--- config.mk ---
export PLATFORM = ihp-sg13g2
export DESIGN_NAME = imm_pack_flat
export DESIGN_NICKNAME = d
export VERILOG_FILES = /design/src/rtl/imm_pack_if.sv /design/src/rtl/imm_pack.sv /design/src/flat_wrapper.sv
export SDC_FILE = /design/constraint.sdc
export NUM_CORES = 1
export LEC_CHECK = 0
export BUFFER_PORTS_ARGS = -buffer_cell sg13g2_buf_2
export CELL_PAD_IN_SITES_DETAIL_PLACEMENT = 1
export CELL_PAD_IN_SITES_GLOBAL_PLACEMENT = 2
export CORE_MARGIN = 35
export CORE_UTILIZATION = 35
export CTS_BUF_LIST = sg13g2_buf_4 sg13g2_buf_8 sg13g2_buf_16
export DETAILED_ROUTE_END_ITERATION = 7
export PLACE_DENSITY_LB_ADDON = 0.08
export SYNTH_ARGS = -nofsm -noshare
export SYNTH_HDL_FRONTEND = slang
export SYNTH_SLANG_ARGS = --single-unit
--- constraint.sdc ---
create_clock -name clk -period 1 [get_ports clk]
set_input_delay 0.1 -clock clk [delete_from_list [all_inputs] [get_ports clk]]
set_output_delay 0.1 -clock clk [all_outputs]
set_load 0.02 [all_outputs]
--- src/rtl/imm_pack_if.sv ---
// imm_pack_if: request/response bundle for the immediate packer.
// slave is the packer side. master is the requester/consumer side.
interface imm_pack_if;
  logic        in_valid;
  logic        in_ready;
  logic [2:0]  imm_src;
  logic [31:0] imm_value;
  logic [31:0] base_word;
  logic        out_valid;
  logic        out_ready;
  logic [31:0] instr;
  logic [1:0]  err_code;

  modport slave (
    input  in_valid, imm_src, imm_value, base_word, out_ready,
    output in_ready, out_valid, instr, err_code
  );

  modport master (
    output in_valid, imm_src, imm_value, base_word, out_ready,
    input  in_ready, out_valid, instr, err_code
  );
endinterface

--- src/rtl/imm_pack.sv ---
// imm_pack: scatters a signed immediate into the RISC-V immediate fields of a
// base instruction word. This is the inverse of the immediate extender.
// Two-stage valid/ready pipeline:
//   S1 captures the request and its error code.
//   S2 holds the packed word.
// Optional macro IMM_PACK_STATS_EN adds the saturating pack/error counters.
module imm_pack #(
  parameter int COUNT_W = 16
) (
  input  logic clk,
  input  logic rst_n,
  imm_pack_if.slave bus
`ifdef IMM_PACK_STATS_EN
  ,
  output logic [COUNT_W-1:0] pack_count,
  output logic [COUNT_W-1:0] err_count
`endif
);

  localparam logic [2:0] SRC_I = 3'b000;
  localparam logic [2:0] SRC_S = 3'b001;
  localparam logic [2:0] SRC_B = 3'b010;
  localparam logic [2:0] SRC_J = 3'b011;
  localparam logic [2:0] SRC_U = 3'b100;

  localparam logic [1:0] ERR_OK    = 2'b00;
  localparam logic [1:0] ERR_RANGE = 2'b01;
  localparam logic [1:0] ERR_ALIGN = 2'b10;
  localparam logic [1:0] ERR_ILL   = 2'b11;

  if (COUNT_W < 1) begin : g_bad_count_w
    $error("imm_pack: COUNT_W must be at least 1");
  end

  logic        r_s1_valid;
  logic [2:0]  r_s1_src;
  logic [31:0] r_s1_imm;
  logic [31:0] r_s1_base;
  logic [1:0]  r_s1_err;
  logic        r_s2_valid;
  logic [31:0] r_instr;
  logic [1:0]  r_err;

  logic        w_adv;
  logic        w_s1_load;
  logic        w_sx11;
  logic        w_sx12;
  logic        w_sx20;
  logic [1:0]  w_err;
  logic [31:0] w_pack;

  // S2 frees up when it is empty or its result is being taken.
  // S1 shifts in lockstep with S2, or fills an empty slot.
  assign w_adv      = !r_s2_valid || bus.out_ready;
  assign w_s1_load  = !r_s1_valid || w_adv;
  assign bus.in_ready  = w_s1_load;
  assign bus.out_valid = r_s2_valid;
  assign bus.instr     = r_instr;
  assign bus.err_code  = r_err;

  // Sign-extension tests. The bits above the field's top bit must all copy
  // that top bit.
  assign w_sx11 = (&bus.imm_value[31:11]) | ~(|bus.imm_value[31:11]);
  assign w_sx12 = (&bus.imm_value[31:12]) | ~(|bus.imm_value[31:12]);
  assign w_sx20 = (&bus.imm_value[31:20]) | ~(|bus.imm_value[31:20]);

  // Classify the incoming request. Priority is illegal, then range, then alignment.
  always_comb begin
    w_err = ERR_OK;
    case (bus.imm_src)
      SRC_I, SRC_S: if (!w_sx11) w_err = ERR_RANGE;
      SRC_B: begin
        if (!w_sx12)                 w_err = ERR_RANGE;
        else if (bus.imm_value[0])   w_err = ERR_ALIGN;
      end
      SRC_J: begin
        if (!w_sx20)                 w_err = ERR_RANGE;
        else if (bus.imm_value[0])   w_err = ERR_ALIGN;
      end
      SRC_U: if (bus.imm_value[11:0] != 12'h000) w_err = ERR_ALIGN;
      default: w_err = ERR_ILL;
    endcase
  end

  // Scatter the S1 immediate over the base word.
  // Out-of-range bits are simply dropped. An illegal type passes the base word through.
  always_comb begin
    w_pack = r_s1_base;
    case (r_s1_src)
      SRC_I: w_pack[31:20] = r_s1_imm[11:0];
      SRC_S: begin
        w_pack[31:25] = r_s1_imm[11:5];
        w_pack[11:7]  = r_s1_imm[4:0];
      end
      SRC_B: begin
        w_pack[31]    = r_s1_imm[12];
        w_pack[30:25] = r_s1_imm[10:5];
        w_pack[11:8]  = r_s1_imm[4:1];
        w_pack[7]     = r_s1_imm[11];
      end
      SRC_J: begin
        w_pack[31]    = r_s1_imm[20];
        w_pack[30:21] = r_s1_imm[10:1];
        w_pack[20]    = r_s1_imm[11];
        w_pack[19:12] = r_s1_imm[19:12];
      end
      SRC_U: w_pack[31:12] = r_s1_imm[31:12];
      default: ;
    endcase
  end

  // S1 valid bit. This clears on reset, so in-flight work is discarded.
  always_ff @(posedge clk) begin
    if (!rst_n)         r_s1_valid <= 1'b0;
    else if (w_s1_load) r_s1_valid <= bus.in_valid;
  end

  // S1 payload. It is qualified by r_s1_valid, so it needs no reset.
  always_ff @(posedge clk) begin
    if (w_s1_load && bus.in_valid) begin
      r_s1_src  <= bus.imm_src;
      r_s1_imm  <= bus.imm_value;
      r_s1_base <= bus.base_word;
      r_s1_err  <= w_err;
    end
  end

  // S2 output register. It is held while stalled, so instr/err_code stay stable.
  always_ff @(posedge clk) begin
    if (!rst_n) begin
      r_s2_valid <= 1'b0;
      r_instr    <= '0;
      r_err      <= ERR_OK;
    end else if (w_adv) begin
      r_s2_valid <= r_s1_valid;
      if (r_s1_valid) begin
        r_instr <= w_pack;
        r_err   <= r_s1_err;
      end
    end
  end

`ifdef IMM_PACK_STATS_EN
  logic [COUNT_W-1:0] r_pack_cnt;
  logic [COUNT_W-1:0] r_err_cnt;
  logic               w_out_xfer;

  assign w_out_xfer = r_s2_valid && bus.out_ready;
  assign pack_count = r_pack_cnt;
  assign err_count  = r_err_cnt;

  // Saturating counters of delivered results and of delivered errors.
  always_ff @(posedge clk) begin
    if (!rst_n) begin
      r_pack_cnt <= '0;
      r_err_cnt  <= '0;
    end else if (w_out_xfer) begin
      if (r_pack_cnt != '1) r_pack_cnt <= r_pack_cnt + 1'b1;
      if ((r_err != ERR_OK) && (r_err_cnt != '1)) r_err_cnt <= r_err_cnt + 1'b1;
    end
  end
`endif

endmodule
--- src/flat_wrapper.sv ---
// flat-port wrapper written by rule: the top's interface ports become plain ports
module imm_pack_flat 
#(
  parameter int COUNT_W = 16
)
  (clk, rst_n, bus_in_valid, bus_imm_src, bus_imm_value, bus_base_word, bus_out_ready, bus_in_ready, bus_out_valid, bus_instr, bus_err_code);
  imm_pack_if bus_i ();
  input  logic clk;
  input  logic rst_n;
  input wire logic [$bits(bus_i.in_valid)-1:0] bus_in_valid;
  input wire logic [$bits(bus_i.imm_src)-1:0] bus_imm_src;
  input wire logic [$bits(bus_i.imm_value)-1:0] bus_imm_value;
  input wire logic [$bits(bus_i.base_word)-1:0] bus_base_word;
  input wire logic [$bits(bus_i.out_ready)-1:0] bus_out_ready;
  output wire logic [$bits(bus_i.in_ready)-1:0] bus_in_ready;
  output wire logic [$bits(bus_i.out_valid)-1:0] bus_out_valid;
  output wire logic [$bits(bus_i.instr)-1:0] bus_instr;
  output wire logic [$bits(bus_i.err_code)-1:0] bus_err_code;
  assign bus_i.in_valid = bus_in_valid;
  assign bus_i.imm_src = bus_imm_src;
  assign bus_i.imm_value = bus_imm_value;
  assign bus_i.base_word = bus_base_word;
  assign bus_i.out_ready = bus_out_ready;
  assign bus_in_ready = bus_i.in_ready;
  assign bus_out_valid = bus_i.out_valid;
  assign bus_instr = bus_i.instr;
  assign bus_err_code = bus_i.err_code;
  imm_pack #(.COUNT_W(COUNT_W)) u_core (.clk(clk), .rst_n(rst_n), .bus(bus_i));
endmodule
==> impl_metrics.toml, run 1 <==
[global_route]
grt_pass1_wl_um = 32400
antenna_found_initial = 0
grt_pass1_vias = 4373
track_usage_pct = 5.54
grt_max_degree = 17
gr-total-overflow = 0

[finish]
diodes = 0
fin_area_mm2 = 0.0131
utilization_pct = 52.8
area_growth_pct = 45.8
nets = 807
layout-drive-gt1-share_pct = 27.3
final_cells = 741

[worst_setup_path]
r2r-start = "u_core.r_s1_valid"
endpoint_kind = "output pin"
cp_max_fo = 3
required_ps = 900
crit_path_start_kind = "register"
worstReg2RegEnd = "u_core.r_s1_base[9]"
cp.arrival_ps = 880
path_class = "reg -> out"
r2r_setup_slack_ps = 20
reg2regPathDepth = 6

[outcome]
violations = "max-fanout violations"
outcome = "finished, violations left"

[floorplan]
die_area_mm2 = 0.0531
start_util_pct = 36.2
rows = 41
coreArea_mm2 = 0.0248
die_y_um = 230
num_tap_cells = 0
pin_count = 107
die_x_um = 230

[timing]
finalCritPeriodShare_pct = 98.0
timing.setup.tns_ps = 0
period_needed_ps = 980
drv_slew = 0
rsz0062_at_grt = "yes"
fin_ws_ps = 19.9
maxSlewHeadroom_pct = 90.4
setup_viol_count_final = 0
finalHoldViolations = 0
finalClockSkew_ps = 3.06
drv_fanout = 1
max_clock_freq_mhz = 1020
tightest_slew_ps = 242

[min_path]
whs_endpoint = "u_core.r_s1_imm[24]"
hp-class = "in -> reg"
worstHoldStart = "bus_imm_value[24]"
whs_path_depth = 2

[synthesis]
muxShareOfSynthArea_pct = 19.4
synth_compound_area_share_pct = 4.83
synth-simple-area-share_pct = 13.4
yosys.area.top_type = "dfrbpq_1"
syn-instance-count = 418
synth_comb_area_leader = "multiplexers"
avgSynthCellArea_um2 = 21.5
synthFlopType = "dfrbpq_1"
synth_cell_types = 33
ys_top_cells_by_area = "dfrbpq_1, mux2_1, nand2_1"
yosys_warnings = 1
synth_area_mm2 = 0.00900
synthXorXnorAreaFrac_pct = 0.161
synth.top_cell.area_share_pct = 57.1
ys_seq_area_share_pct = 57.1
synth_seq_cells = 105

[pwr]
powerDensity_mw_per_mm2 = 859
ir_drop_mv = 22.8
p_leak_nw = 777

[detailed_routing]
drc = 0
firstDrtPassIters = 4
routed_via_density = 5.20
routedWlPerCell_um = 29.8
ant_nets = 0
wirelength_um = 22100
drt_iter0_drc = 108
vias = 3854

[placement]
dpl.cell_count = 649
place_congestion = 0.536
postPlaceCellArea_mm2 = 0.0109
port_buffers = 106
dp_hpwl_um = 17400
dp_slack_ps = -59.2

[cts]
clkSinkCount = 105
cts-buffers-inserted = 17
htreeDepth = 4
clk_latency_ps = 300
clkTransAtPathRegs_ps = 30
clock_path_buffers = 2
root_buffer = "buf_8"
cts_tree = "done"

[job]
max-cap-violations = 0
==> how the worst max path moves through the flow <==
stage,from,end,slack [ps],depth (start not counted)
2_1_floorplan,u_core.bus.out_valid,u_core.r_s1_imm[22],30,6
3_3_place_gp,bus_imm_value[14],u_core.r_s1_err[0],-20,6
3_5_place_dp,bus_imm_value[14],u_core.r_s1_err[0],-60,6
4_1_cts,u_core.bus.out_valid,u_core.r_s1_base[7],-20,5
5_1_grt,u_core.r_s1_valid,bus_in_ready,-60,3
6_report,u_core.r_s1_valid,bus_in_ready,20,3
==> repair_timing <==
action | CTS | global route
gates resized for setup | 9 | 49
hold buffers | 55 | 1
setup endpoints to repair | 41 | 78
endpoints found under the hold margin | 59 | 1
pin swaps | 1 | 11
setup buffers | 0 | 12
==> logic make-up (layout without fill, tap and decap cells) <==
family | after synthesis | after routing
compound gates | 43 | 43
xor+xnor | 1 | 1
buf+inv | 39 | 258
flops | 105 | 105
mux | 96 | 96
other cells | 1 | 105
simple gates | 133 | 133
==> power by group <==
| group | internal, W | total [W] | switching, W |
|---|---|---|---|
| sequential | 0.00607 | 0.00624 | 0.000168 |
| combinational | 0.000798 | 0.00137 | 0.000570 |
| clock | 0.00242 | 0.00367 | 0.00125 |
==> metrics by stage <==
stage,hold slack (ps),power (W)
floorplan,203,0.00698
global placement,284,0.00740
detailed placement,291,0.00743
CTS,3.37,0.0113
global route,-3.84,0.0117
finish,22.0,0.0113
==> state kept, by name (all words and copies together) (netlist names) <==
signal and count:
u_core.bus.err_code 2, u_core.r_s1_base 32, u_core.bus.instr 32, u_core.r_s1_src 3, u_core.r_s1_err 2, u_core.r_s1_imm 32
u_core.bus.out_valid 1, u_core.r_s1_valid 1
==> cell usage in the layout (no fill, tap or decap), drive strengths merged <==
cell type	instances
nand3b	1
xnor2	1
dlygate4sd3	56
dfrbpq	105
tiehi	105
nand2	46
nand2b	2
nand4	8
a21oi	23
or2	1
nor2b	3
or4	1
and2	4
nor2	34
and3	2
a22oi	4
o21ai	9
nor4	10
nor3	18
inv	18
a221oi	7
mux2	96
nand3	3
buf	184
==> critical path, stage by stage, from the launching register on <==
cell	delay (ps)
dfrbpq_1	180
nand3b_1	160
buf_2	150
buf_8	90
==> final cells by class <==
cell class	count	area, um^2
fillers	1568	11700
clock inverters	7	38.1
tie cells	105	762
inverters	11	59.9
multi-input cells	273	3520
clock buffers	17	749
flip-flops and latches	105	5150
repair buffers	223	2850
==> cell usage after synthesis (7+ instances only) <==
cell / number
a221oi_1: 7
buf_8: 9
a21oi_1: 23
nor2_1: 31
nor3_1: 9
mux2_1: 95
nor4_1: 9
nand4_1: 8
inv_1: 11
nand2_1: 45
nor3_2: 9
dfrbpq_1: 105
buf_2: 13
o21ai_1: 9
==> metal layers <==
layer   GRT usage [%]  up-vias  wire [um]
Metal4              0        0        161
Metal5              0        -          0
Metal1              -     2093          -
Metal3           9.85       25      10800
Metal2           12.6     1736      11100
No activity file was read; power rests on OpenSTA's default activity.
==> inputs of run 2 (changes only) <==
Settings changed: PLACE_DENSITY set to 0.77, PLACE_DENSITY_LB_ADDON 0.08 to not set, SETUP_SLACK_MARGIN set to 0.4.
==> impl_metrics.toml, run 2 (same netlist as run 1, synthesis figures left out) <==
[global_route]
antenna_found_initial = 0
grt_max_degree = 17
track_usage_pct = 5.88
grt_pass1_vias = 4660
gr-total-overflow = 0
grt_pass1_wl_um = 35100

[worst_setup_path]
worstPathCellList = "nand3b_1, nand2_2, buf_8, buf_16, mux2_2"
endpoint_kind = "register"
cp_max_fo = 8
required_ps = 1190
path_class = "reg -> reg"
cpMaxStageDelayCell = "dfrbpq_2"
slowest_delay_ps = 190
crit_path_start = "u_core.r_s1_valid"
crit_path_start_kind = "register"
r2r-start = "u_core.r_s1_valid"
cp.arrival_ps = 1180

[detailed_routing]
firstDrtPassIters = 4
wirelength_um = 23800
routedWlPerCell_um = 29.6
ant_nets = 0
vias = 4077
drt_iter0_drc = 143
routed_via_density = 5.07
drc = 0

[timing]
finalCritPeriodShare_pct = 99.6
finalClockSkew_ps = 4.01
maxSlewHeadroom_pct = 90.7
tightest_slew_ps = 232
max_clock_freq_mhz = 1000
drv_slew = 0
fin_ws_ps = 3.80
finalHoldViolations = 0
period_needed_ps = 996
setup_viol_count_final = 0
rsz0062_at_grt = "yes"
drv_fanout = 1

[cts]
cts-buffers-inserted = 17
root_buffer = "buf_8"
cts_tree = "done"
clkSinkCount = 105
clk_latency_ps = 300
htreeDepth = 4
clock_path_buffers = 2
clkTransAtPathRegs_ps = 30

[min_path]
hp-class = "in -> reg"
worstHoldStart = "bus_imm_value[20]"

[floorplan]
num_tap_cells = 0
pin_count = 107
die_area_mm2 = 0.0531
start_util_pct = 36.2
die_y_um = 230
die_x_um = 230
coreArea_mm2 = 0.0248
rows = 41

[placement]
dpl.cell_count = 648
dp_hpwl_um = 17700
place_congestion = 0.526
port_buffers = 106
dp_slack_ps = -50.3

[outcome]
violations = "max-fanout violations"
outcome = "finished, violations left"

[pwr]
power_switching_w = 0.00211
power.share.switching_pct = 18.1
powerDensity_mw_per_mm2 = 807
finalPower_w = 0.0117
sequentialPowerShare_pct = 53.9
power_frac_comb_pct = 14.2
ir_drop_mv = 11.3
p_leak_nw = 717
clock_power_share_pct = 31.9
p_int_w = 0.00957

[finish]
mostFrequentLayoutCells = "tiehi, mux2_1, buf_2"
layout-drive-gt1-share_pct = 34.5
final_common_cell = "tiehi"
area_growth_pct = 60.7
nets = 863
diodes = 0
final_cells = 804

[job]
max-cap-violations = 0
[run 2: cell types whose count changed in the layout (fill, tap and decap cells not counted), sizes merged]
cell and delta:
inv +7, buf +52, dlygate4sd3 +4
[run 2: worst max-delay path: cells and delay by family (launching register included)]
kind,cells,cell delay (ps)
and+or+nand+nor,2,280
muxes,1,170
DFF,1,190
buffers and inverters,2,230
[run 2: layer usage]
metal / routed length (um) / part of all wire (%) / global-route usage [%]
Metal2: 13400 / 56 / 14.5
Metal3: 10300 / 43 / 9.51
Metal4: 114 / 0.48 / 0
Metal5: 0 / 0 / 0
[run 2: worst paths after layout]
kind | end | cells after the start | slack, ps
max | u_core.r_s1_imm[22] | 5 | 4
min | u_core.r_s1_imm[20] | 2 | 30
min reg2reg | u_core.bus.instr[1] | 2 | 300
max reg2reg | u_core.r_s1_imm[22] | 5 | 4
[run 2: what timing repair did]
action	4_1_cts	5_1_grt
pin swaps	18	11
setup buffers	44	21
setup endpoints to repair	140	141
gates cloned	0	0
gates resized for setup	146	26
endpoints found under the hold margin	63	1
hold buffers	59	1
[run 2: power groups by stage]
stage                     Clock [W]  Sequential (W)  Combinational, W
after detailed placement          0         0.00630           0.00114
after global placement            0         0.00628           0.00112
after floorplan                   0         0.00627          0.000781
after CTS                   0.00378         0.00629           0.00158
final                       0.00373         0.00629           0.00166
after global routing        0.00396         0.00633           0.00180
[run 2: through the flow]
stage	hold WS, ps	setup TNS (ps)	util (%)	cell area (um^2)
finish	26.1	0	58.3	14500
global route	1.66	-2070	58.3	14500
CTS	0.520	0	57.0	14200
detailed placement	285	-142	44.1	10900
global placement	276	-62.2	44.1	10900
floorplan	203	0	-	10000
[run 2: area by class of cell]
| class | instances | area [um^2] |
|---|---|---|
| fill | 1519 | 10400 |
| sequential | 105 | 5210 |
| timing repair buffer | 279 | 4010 |
| multi-input combinational | 273 | 3610 |
| tie | 105 | 762 |
| clock buffer | 17 | 749 |
| clock inverter | 14 | 76.2 |
| inverter | 11 | 59.9 |
==> inputs of run 3 (changes only) <==
Settings changed: SETUP_SLACK_MARGIN 0.4 to not set.
==> impl_metrics.toml, run 3 (same netlist as run 1, synthesis figures left out) <==
[cts]
cts_tree = "done"
cts-buffers-inserted = 17
clkSinkCount = 105
clkTransAtPathRegs_ps = 30
clk_latency_ps = 310
root_buffer = "buf_8"
htreeDepth = 4
clock_path_buffers = 2

[pwr]
power_frac_comb_pct = 11.6
p_leak_nw = 790
power.share.switching_pct = 17.4
p_int_w = 0.00924
powerDensity_mw_per_mm2 = 876
finalPower_w = 0.0112
sequentialPowerShare_pct = 55.8
ir_drop_mv = 20.5
power_switching_w = 0.00194
clock_power_share_pct = 32.7

[placement]
place_congestion = 0.536
dp_hpwl_um = 17800
postPlaceCellArea_mm2 = 0.0109
port_buffers = 106

[finish]
nFillCells = 1603
utilization_pct = 51.4
final_common_cell = "buf_2"
fin_area_mm2 = 0.0128
diodes = 0
layout-drive-gt1-share_pct = 23.9
nets = 802
mostFrequentLayoutCells = "buf_2, tiehi, dfrbpq_1"
area_growth_pct = 41.7

[timing]
rsz0062_at_grt = "yes"
setup_viol_count_final = 0
drv_fanout = 1
max_clock_freq_mhz = 1040
timing.setup.tns_ps = 0
maxSlewHeadroom_pct = 91.2
finalHoldViolations = 0
finalClockSkew_ps = 18.1
drv_slew = 0
period_needed_ps = 965
tightest_slew_ps = 221
hold_ws_ps = 13.6
finalCritPeriodShare_pct = 96.5

[worst_setup_path]
required_ps = 1190
cpMaxStageDelayCell = "dfrbpq_1"
cp_max_fo = 8
crit_path_start_kind = "register"
cp.arrival_ps = 1150
endpoint_kind = "register"
crit_top_cell = "mux2_1"
worstPathCellList = "mux2_1, buf_8, mux2_1, nor2_1, nor3_2"
path_class = "reg -> reg"
slowest_delay_ps = 260

[floorplan]
die_x_um = 230
pin_count = 107
coreArea_mm2 = 0.0248
start_util_pct = 36.2
rows = 41
die_area_mm2 = 0.0531
num_tap_cells = 0
die_y_um = 230

[job]
max-cap-violations = 0

[global_route]
track_usage_pct = 5.37
grt_max_degree = 17
antenna_found_initial = 0
grt_pass1_wl_um = 32000
gr-total-overflow = 0
grt_use_metal2_pct = 12.4
grt_pass1_vias = 4290
metal3_usage_pct = 9.34
grt.busiest_layer = "Metal2"
use_metal4_pct = 0.0556

[min_path]
hp-class = "in -> reg"

[detailed_routing]
routed_via_density = 5.17
vias = 3804
drc = 0
routedWlPerCell_um = 29.8
firstDrtPassIters = 4
drt_iter0_drc = 148
wirelength_um = 21900
ant_nets = 0

[outcome]
violations = "max-fanout violations"
outcome = "finished, violations left"
## run 3: cell types whose count changed in the layout (fill, tap and decap cells not counted), sizes merged
cell,before,now
inv,25,18
buf,236,188
dlygate4sd3,60,47
## run 3: final timing paths
path                  startpoint                    to  slack (ps)  depth (start not counted)
max           u_core.r_s1_src[2]  u_core.bus.instr[15]          30                          5
min             bus_imm_value[6]    u_core.r_s1_imm[6]          10                          2
max reg2reg   u_core.r_s1_src[2]  u_core.bus.instr[15]          30                          5
min reg2reg  u_core.r_s1_base[2]   u_core.bus.instr[2]         290                          2
## run 3: routing by layer
| metal | routed length [um] | vias up | part of all wire, % |
|---|---|---|---|
| Metal1 | - | 2081 | - |
| Metal2 | 11300 | 1691 | 52 |
| Metal3 | 10400 | 32 | 47 |
| Metal4 | 249 | 0 | 1.1 |
| Metal5 | 0 | - | 0 |
## run 3: through the flow
step	setup WS, ps	cells
2_1_floorplan	28.2	522
3_3_place_gp	-26.1	654
3_5_place_dp	-61.5	654
4_1_cts	-2.59	725
5_1_grt	-53.2	736
6_report	34.5	736
## run 3: layout make-up
| cell class | count | area, um^2 | area share (%) |
|---|---|---|---|
| flip-flops and latches | 105 | 5150 | 40.4 |
| multi-input cells | 273 | 3400 | 26.6 |
| repair buffers | 218 | 2600 | 20.4 |
| tie cells | 105 | 762 | 5.97 |
| clock buffers | 17 | 749 | 5.87 |
| inverters | 11 | 59.9 | 0.469 |
| clock inverters | 7 | 38.1 | 0.299 |
## run 3: critical path, delay by kind of cell (launching register included)
| kind | cells | cell delay (ps) |
|---|---|---|
| buffers and inverters | 1 | 100 |
| DFF | 1 | 260 |
| muxes | 2 | 350 |
| and+or+nand+nor | 2 | 150 |
## run 3: power by group through the flow
stage               clock [W]  combinational, W  sequential [W]
finish                0.00365           0.00129         0.00624
global route          0.00388           0.00141         0.00628
CTS                   0.00372           0.00126         0.00625
detailed placement          0           0.00113         0.00629
global placement            0           0.00111         0.00628
floorplan                   0          0.000718         0.00626
## run 3: what timing repair did
| action | CTS | global route |
|---|---|---|
| resized for setup | 8 | 20 |
| hold endpoints to repair | 49 | 1 |
| setup buffers | 1 | 10 |
| setup endpoints to repair | 32 | 71 |
| pin swaps | 2 | 7 |
| hold buffers | 46 | 1 |
